**config.mk**
```make
export PLATFORM = ihp-sg13g2
export DESIGN_NAME = nibble_collect_flat
export DESIGN_NICKNAME = d
export VERILOG_FILES = /design/src/rtl/nibble_collect_if.sv /design/src/rtl/nibble_collect.sv /design/src/flat_wrapper.sv
export SDC_FILE = /design/constraint.sdc
export NUM_CORES = 1
export LEC_CHECK = 0
export ABC_AREA = 1
export BUFFER_PORTS_ARGS = -buffer_cell sg13g2_buf_2
export CAP_MARGIN = 20
export CORE_UTILIZATION = 40
export DETAILED_ROUTE_END_ITERATION = 7
export SKIP_LAST_GASP = 1
export SLEW_MARGIN = 20
export SYNTH_ARGS = -nofsm -noshare
export SYNTH_HDL_FRONTEND = slang
export SYNTH_SLANG_ARGS = --single-unit
export TNS_END_PERCENT = 100
```
**constraint.sdc**
```tcl
create_clock -name clk -period 1.3 [get_ports clk]
set_input_delay 0.26 -clock clk [delete_from_list [all_inputs] [get_ports clk]]
set_output_delay 0.26 -clock clk [all_outputs]
set_load 0.05 [all_outputs]
```
**src/rtl/nibble_collect_if.sv**
```systemverilog
// Nibble-in / word-out bus for nibble_collect.
// master drives nibbles and ready; slave returns the FIFO head.
interface nibble_collect_if;
  logic [3:0]  din;
  logic        din_vld;
  logic        word_rdy;
  logic [15:0] word;
  logic        word_vld;
  logic [2:0]  level;
  logic        ovf;
  logic        tmo;

  modport master (
    output din,
    output din_vld,
    output word_rdy,
    input  word,
    input  word_vld,
    input  level,
    input  ovf,
    input  tmo
  );

  modport slave (
    input  din,
    input  din_vld,
    input  word_rdy,
    output word,
    output word_vld,
    output level,
    output ovf,
    output tmo
  );
endinterface

```
**src/rtl/nibble_collect.sv**
```systemverilog
// Packs 4-bit nibbles MSB-first into 16-bit words behind a 4-deep FIFO.
// Optional partial-word timeout: define NIBBLE_TIMEOUT_EN.
module nibble_collect (
  input logic             clk,
  input logic             rst,
  nibble_collect_if.slave bus
);

  logic [1:0]  cnt;
  logic [11:0] part;
  logic [15:0] mem [4];
  logic [1:0]  wr_ptr;
  logic [1:0]  rd_ptr;
  logic [2:0]  lvl;
  logic        ovf_q;
  logic        tmo_q;
  logic        tmo_hit;

  logic        empty;
  logic        full;
  logic        push;
  logic        pop;
  logic        wr_en;
  logic        drop;
  logic [15:0] new_word;

  // FIFO status and push/pop qualification
  always_comb begin
    empty    = (lvl == 3'd0);
    full     = (lvl == 3'd4);
    push     = bus.din_vld && (cnt == 2'd3);
    pop      = !empty && bus.word_rdy;
    wr_en    = push && (!full || pop);
    drop     = push && full && !pop;
    new_word = {part, bus.din};
  end

`ifdef NIBBLE_TIMEOUT_EN
  logic [3:0] idle;

  // 8th idle cycle of a started word discards it
  always_comb begin
    tmo_hit = !bus.din_vld && (cnt != 2'd0)
              && (idle == 4'd7);
  end

  // idle counter and one-cycle timeout pulse
  always_ff @(posedge clk) begin
    if (rst) begin
      idle  <= 4'd0;
      tmo_q <= 1'b0;
    end else begin
      tmo_q <= tmo_hit;
      if (bus.din_vld || tmo_hit) begin
        idle <= 4'd0;
      end else if (cnt != 2'd0) begin
        idle <= idle + 4'd1;
      end
    end
  end
`else
  // partial words are held indefinitely
  always_comb begin
    tmo_hit = 1'b0;
    tmo_q   = 1'b0;
  end
`endif

  // nibble counter and partial word assembly
  always_ff @(posedge clk) begin
    if (rst) begin
      cnt  <= 2'd0;
      part <= 12'h000;
    end else if (tmo_hit) begin
      cnt  <= 2'd0;
      part <= 12'h000;
    end else if (bus.din_vld) begin
      cnt <= cnt + 2'd1;
      unique case (cnt)
        2'd0: part[11:8] <= bus.din;
        2'd1: part[7:4]  <= bus.din;
        2'd2: part[3:0]  <= bus.din;
        2'd3: part       <= 12'h000;
        default: ;
      endcase
    end
  end

  // FIFO storage; contents are masked while empty
  always_ff @(posedge clk) begin
    if (!rst && wr_en) begin
      mem[wr_ptr] <= new_word;
    end
  end

  // FIFO pointers, occupancy and sticky overflow
  always_ff @(posedge clk) begin
    if (rst) begin
      wr_ptr <= 2'd0;
      rd_ptr <= 2'd0;
      lvl    <= 3'd0;
      ovf_q  <= 1'b0;
    end else begin
      if (wr_en) begin
        wr_ptr <= wr_ptr + 2'd1;
      end
      if (pop) begin
        rd_ptr <= rd_ptr + 2'd1;
      end
      if (wr_en && !pop) begin
        lvl <= lvl + 3'd1;
      end else if (pop && !wr_en) begin
        lvl <= lvl - 3'd1;
      end
      if (drop) begin
        ovf_q <= 1'b1;
      end
    end
  end

  // head of FIFO and status to the bus
  always_comb begin
    bus.word     = empty ? 16'h0000 : mem[rd_ptr];
    bus.word_vld = !empty;
    bus.level    = lvl;
    bus.ovf      = ovf_q;
    bus.tmo      = tmo_q;
  end

endmodule

```
**src/flat_wrapper.sv**
```systemverilog
// flat-port wrapper written by rule: the top's interface ports become plain ports
module nibble_collect_flat 
  (clk, rst, bus_din, bus_din_vld, bus_word_rdy, bus_word, bus_word_vld, bus_level, bus_ovf, bus_tmo);
  nibble_collect_if bus_i ();
  input logic clk;
  input logic rst;
  input wire logic [$bits(bus_i.din)-1:0] bus_din;
  input wire logic [$bits(bus_i.din_vld)-1:0] bus_din_vld;
  input wire logic [$bits(bus_i.word_rdy)-1:0] bus_word_rdy;
  output wire logic [$bits(bus_i.word)-1:0] bus_word;
  output wire logic [$bits(bus_i.word_vld)-1:0] bus_word_vld;
  output wire logic [$bits(bus_i.level)-1:0] bus_level;
  output wire logic [$bits(bus_i.ovf)-1:0] bus_ovf;
  output wire logic [$bits(bus_i.tmo)-1:0] bus_tmo;
  assign bus_i.din = bus_din;
  assign bus_i.din_vld = bus_din_vld;
  assign bus_i.word_rdy = bus_word_rdy;
  assign bus_word = bus_i.word;
  assign bus_word_vld = bus_i.word_vld;
  assign bus_level = bus_i.level;
  assign bus_ovf = bus_i.ovf;
  assign bus_tmo = bus_i.tmo;
  nibble_collect u_core (.clk(clk), .rst(rst), .bus(bus_i));
endmodule
```
==> results.md, run 1 <==
- WS Path Type: reg2out
- Final hold violations: 0
- Register bit total from synthesis: 88
- Die width: 172 um
- Largest net degree at the start of global routing: 17
- CP Launch Type: register
- Seq pwr share: 49.0%
- Leading cell type in the layout, fill and taps excluded: tiehi
- CP max FO: 8
- Cell mode on critical path: buf_8
- Clock power frac: 21.7%
- Vias in the first global route: 3408
- H-tree Lvls: 4
- Family with the most delay on the worst path: buffers and inverters
- Post-synthesis compound-gate area fraction: 19.1%
- Synth Flop Type: dfrbpq_1
- WP depth: 6
- Share of cells above drive strength 1: 22.4%
- Filler instances: 995
- Post-Syn Area per Cell: 16.4 um2
- Initial core utilization: 41.5%
- Drt first pass iters: 4
- Slowest cell delay on critical path: 0.20 ns
- Worst-path cell chain: buf_8 -> buf_2 -> a21oi_1 -> o21ai_1 -> a21oi_2 -> buf_8
- Wire per inst: 21.5 um
- Num CTS Buffers: 17
- Placed Cells: 598
- Outcome: complete, but fails checks
- Metal4 Use GR: 0.307%
- Post-Syn Area: 0.00752 mm2
- Worst slew pin tran: 0.192 ns
- Reg2Reg Setup Slack: 0.07 ns
- Worst r2r dst: u_core.mem[0][4]
- Yosys top cell by area: dfrbpq_1
- Tapcell Cnt: 0
- Final setup violation count: 16
- RR Startpoint: u_core.bus.level[0]
- Design area: 0.00992 mm2
- DPL Wire Length: 9980 um
- Gate Count Post-Synth: 458
- Antenna-violating nets left: 0
- Pleak: 0.579 uW
- Tot GR Track Use: 6.51%
- CP endpoint: bus_word[7]
- Sequential cell area fraction in the yosys report: 57.4%
- Pins over their fanout limit: 1
- Hold buffers post-CTS: 0
- Comb power frac: 29.3%
- Final Worst Setup Slack: -0.0697 ns
- Simple-gate share of the synthesized area: 11.6%
- Metal3 usage: 10.0%
- Routed via count: 3445
- Slowest stage cell, crit path: dfrbpq_2
- Slew headroom: 92.3%
- Final GP Congestion: 0.501
- GRT Max-Usage Layer: Metal2
- Yosys warnings: 1
- Period utilization: 105%
- PD cells: 800 mW/mm2
- Initial drt markers: 232
- Drt total wl: 13700 um
- Final Core Density: 54.8%
- Largest family of logic cells by synthesized area: compound AO/OA/AOI/OAI gates
- Diode count: 0
- Yosys cell types: 21
- Synthesis-to-finish area growth: 32.0%
- Layout Nets: 630
- Max-slew violations: 0
- MaxCap Viol Count: 0
- CTS max path bufs: 2
- Core Area: 0.0181 mm2
- Global-route wire length before repair: 21600 um
- Cell Int Power: 5830 uW
- CTS clk-pin slew, worst paths: 0.04 ns
- Req. time, crit path: 1.04 ns
- TritonCTS Sinks: 88
- Placed cell area: 0.00868 mm2
- GRT Residual Overflow: 0
- CP Capture Type: output port
- Dominant cells by area after synthesis: dfrbpq_1, o21ai_1, a21oi_1
- Initial antenna violation count: 0
- Xor-xnor portion of the synthesized cell area: 0.193%
- Full die area: 0.0296 mm2
- Row cnt: 35
- I/O pins: 30
- Net switching power: 2120 uW
- Die Span Y: 172 um
- DRC viols: 0
- Post-route insts no fill: 635
- VDD IR max: 7.19 mV
- Worst Hold Class: in2reg
- R2R cell count: 8
- Buf/Inv on CP: 3
- Crit path time final: 1.37 ns
- Clock latency on the worst-skew pair: 0.34 ns
- Arrival time at the worst endpoint: 1.11 ns
- Pwr Total: 7940 uW
- Via/cell ratio: 5.43
- Root buf cell: buf_4
- CTS tree: built
- PortBufs: 28
- Top-area cell type share of the netlist area: 57.4%
- Metal2 Use GR: 16.5%
- Most frequent cells in the layout: tiehi, dfrbpq_1, o21ai_1
- RSZ-0062 raised after global routing: yes
- Switching portion of total power: 26.7%
- Maximum clock rate: 730 MHz
- Clock Skew: 0.00324 ns
- Setup TNS Final: -0.721 ns
- Mux contribution to synthesized area: 4.06%
- Failing checks: fanout limit, setup timing
[per-stage QoR]
step | setup WS [ns] | hold WS, ns
after floorplan | 0.0163 | 0.278
after detailed placement | 0.0256 | 0.291
after global placement | 0.0290 | 0.290
after global routing | -0.169 | 0.0846
after CTS | -0.0838 | 0.0938
final | -0.0697 | 0.110
[state kept, by name (all words and copies together), names as in the netlist, named ones only]
signal	count
u_core.mem	64
u_core.part	12
u_core.bus.level	3
u_core.cnt	2
u_core.rd_ptr	2
u_core.wr_ptr	2
u_core.bus.ovf	1
[synthesized netlist by cell type, types with 2 or more instances]
cell and number:
nor3_2 5, dfrbpq_1 88, nor3_1 7, o21ai_1 79, a21oi_1 78, buf_8 4, inv_1 57, nand3_1 4
mux2_2 8, inv_2 2, nor2_1 38, mux2_1 8, buf_1 20, nand2_1 53
[final cells by class]
type,instances,area [um2],share of cell area (%)
sequential,88,4320,43.5
timing repair buffer,82,1330,13.4
tie,89,646,6.51
inverter,59,336,3.38
clock inverter,8,43.5,0.439
multi-input combinational,285,2810,28.3
clock buffer,24,443,4.46
[power by group through the flow]
stage	logic, uW	clock network (uW)	registers [uW]
floorplan	973	0	3930
global placement	1520	0	3900
detailed placement	1530	0	3910
CTS	2220	1760	3890
global route	2480	1850	3900
finish	2330	1720	3890
[how the worst min path moves through the flow]
stage	from	depth (start not counted)	end	slack (ns)
6_report	bus_din[2]	3	u_core.mem[2][2]	0.11
4_1_cts	bus_din[2]	3	u_core.mem[2][2]	0.09
2_1_floorplan	u_core.part[6]	2	u_core.mem[1][10]	0.28
3_3_place_gp	u_core.bus.ovf	2	u_core.bus.ovf	0.29
3_5_place_dp	u_core.bus.ovf	2	u_core.bus.ovf	0.29
5_1_grt	bus_din[2]	3	u_core.mem[2][2]	0.08
[kinds of logic (layout without fill, tap and decap cells)]
logic type	count (synthesis)	after routing
XOR/XNOR	1	1
buffers and inverters	83	173
multiplexers	16	16
other	2	89
AND/OR/NAND/NOR	110	110
flip-flops	88	88
AO/OA/AOI/OAI	158	158
[per-layer routing]
metal   vias up  routed length, um
Metal5        -                  0
Metal4        0                555
Metal3      101               5860
Metal2     1504               7260
Metal1     1840                  -
[tightest hold or removal path, stage by stage]
cell     delay (ns)
buf_2          0.07
nand2_1        0.04
o21ai_1        0.04
[what timing repair did]
item,in CTS,in global routing
endpoints found under the setup margin,16,22
pin swaps,9,10
resized for setup,93,20
setup buffers,4,1
(Power assumes the default switching activity.)
==> inputs of run 2 (changes only) <==
- PLACE_DENSITY_LB_ADDON: default -> 0.12
==> results.md, run 2 (synthesis results as in run 1) <==
- Req. time, crit path: 1.04 ns
- Arrival time at the worst endpoint: 1.08 ns
- Tapcell Cnt: 0
- WHS Endpoint: u_core.mem[2][3]
- Core Area: 0.0181 mm2
- Slew headroom: 91.9%
- Drt total wl: 13200 um
- Maximum clock rate: 744 MHz
- Die Span Y: 172 um
- Synthesis-to-finish area growth: 32.8%
- Max reg flops: 64
- Drt first pass iters: 4
- Placed cell area: 0.00860 mm2
- CTS max path bufs: 2
- Final hold violations: 0
- Hold path depth: 3
- CP Capture Type: output port
- VDD IR max: 18.2 mV
- Filler instances: 997
- Worst r2r dst: u_core.mem[1][9]
- Num CTS Buffers: 17
- Clock Skew: 0.00409 ns
- Global-route wire length before repair: 21900 um
- Final Worst Setup Slack: -0.0444 ns
- TritonCTS Sinks: 88
- Full die area: 0.0296 mm2
- CTS clk-pin slew, worst paths: 0.04 ns
- Largest net degree at the start of global routing: 17
- Layout Nets: 627
- Initial core utilization: 41.5%
- Max-slew violations: 0
- Seq. cell area: 0.00432 mm2
- H-tree Lvls: 4
- Initial drt markers: 141
- Die width: 172 um
- Row cnt: 35
- Clock latency on the worst-skew pair: 0.34 ns
- Period utilization: 103%
- Outcome: complete, but fails checks
- Final Core Density: 55.2%
- I/O pins: 30
- Wl on Metal2: 7390 um
- Setup TNS Final: -0.420 ns
- Pleak: 0.573 uW
- GRT Residual Overflow: 0
- CP Launch Type: register
- Leading cell type in the layout, fill and taps excluded: tiehi
- Tot GR Track Use: 6.50%
- Diode count: 0
- Top reg by flops: u_core.mem
- Reg2Reg Setup Slack: 0.06 ns
- Share of cells above drive strength 1: 22.8%
- DPL Wire Length: 10000 um
- Root buf cell: buf_4
- RSZ-0062 raised after global routing: yes
- CP max FO: 8
- Pins over their fanout limit: 1
- Metal4 routed WL: 103 um
- Worst Hold Class: in2reg
- Initial antenna violation count: 0
- Most frequent cells in the layout: tiehi, dfrbpq_1, o21ai_1
- Antenna-violating nets left: 0
- WL Metal3: 5760 um
- Final GP Congestion: 0.471
- Wire per inst: 21.0 um
- RR Startpoint: u_core.bus.level[1]
- Minimum hold slack: 0.101 ns
- Area of the multi-input gates: 0.00284 mm2
- PortBufs: 28
- Vias in the first global route: 3582
- Design area: 0.00998 mm2
- Failing checks: fanout limit, setup timing
- Routed via count: 3334
- CTS tree: built
- R2R cell count: 11
- PD cells: 790 mW/mm2
- WS Path Type: reg2out
- Final setup violation count: 16
- Via/cell ratio: 5.28
- Worst slew pin tran: 0.204 ns
- DRC viols: 0
- MaxCap Viol Count: 0
- Setup WS pre-CTS: -0.000940 ns
- Crit path time final: 1.34 ns
- HP Start: bus_din[3]
run 2: final cells by class:
class	instances	area share [%]
tie cells	89	6.47
flip-flops and latches	88	43.3
clock buffers	24	4.43
inverters	59	3.33
repair buffers	79	13.6
clock inverters	8	0.436
multi-input cells	285	28.5
run 2: worst max-delay path, cell delays in order (launching register included):
cell and delay [ns]:
dfrbpq_2 0.22, buf_16 0.10, buf_8 0.09, a21oi_2 0.07, o21ai_1 0.08, a21oi_2 0.10
buf_8 0.10
run 2: where the power goes:
part | internal (uW) | switching, uW
Sequential | 3770 | 101
Clock | 1010 | 706
Combinational | 1020 | 1280
run 2: how the worst max path moves through the flow:
stage | cells after the start | slack [ns] | end | from
floorplan | 8 | 0.02 | u_core.mem[0][12] | u_core.bus.level[0]
global placement | 10 | 0.006 | u_core.mem[2][2] | bus_word_rdy
detailed placement | 8 | -0.0009 | u_core.mem[2][2] | bus_din_vld
CTS | 6 | -0.05 | bus_word[4] | register
global route | 6 | -0.14 | bus_word[15] | register
finish | 6 | -0.04 | bus_word[11] | register
run 2: stage by stage:
step / cells / total power, uW
floorplan: 545 / 4910
global placement: 590 / 5370
detailed placement: 590 / 5390
CTS: 628 / 7840
global route: 632 / 8230
finish: 632 / 7890
run 2: what timing repair did:
action / CTS / global route
gates cloned: 0 / 0
setup endpoints to repair: 16 / 63
gates resized for setup: 97 / 29
hold buffers: 0 / 0
pin swaps: 12 / 20
setup buffers: 6 / 4
run 2: metal layers:
layer	vias to the layer above	track usage, %	share of wire, %
Metal5	-	0	0
Metal3	25	10.3	43
Metal1	1835	-	-
Metal2	1474	16.3	56
Metal4	0	0	0.78
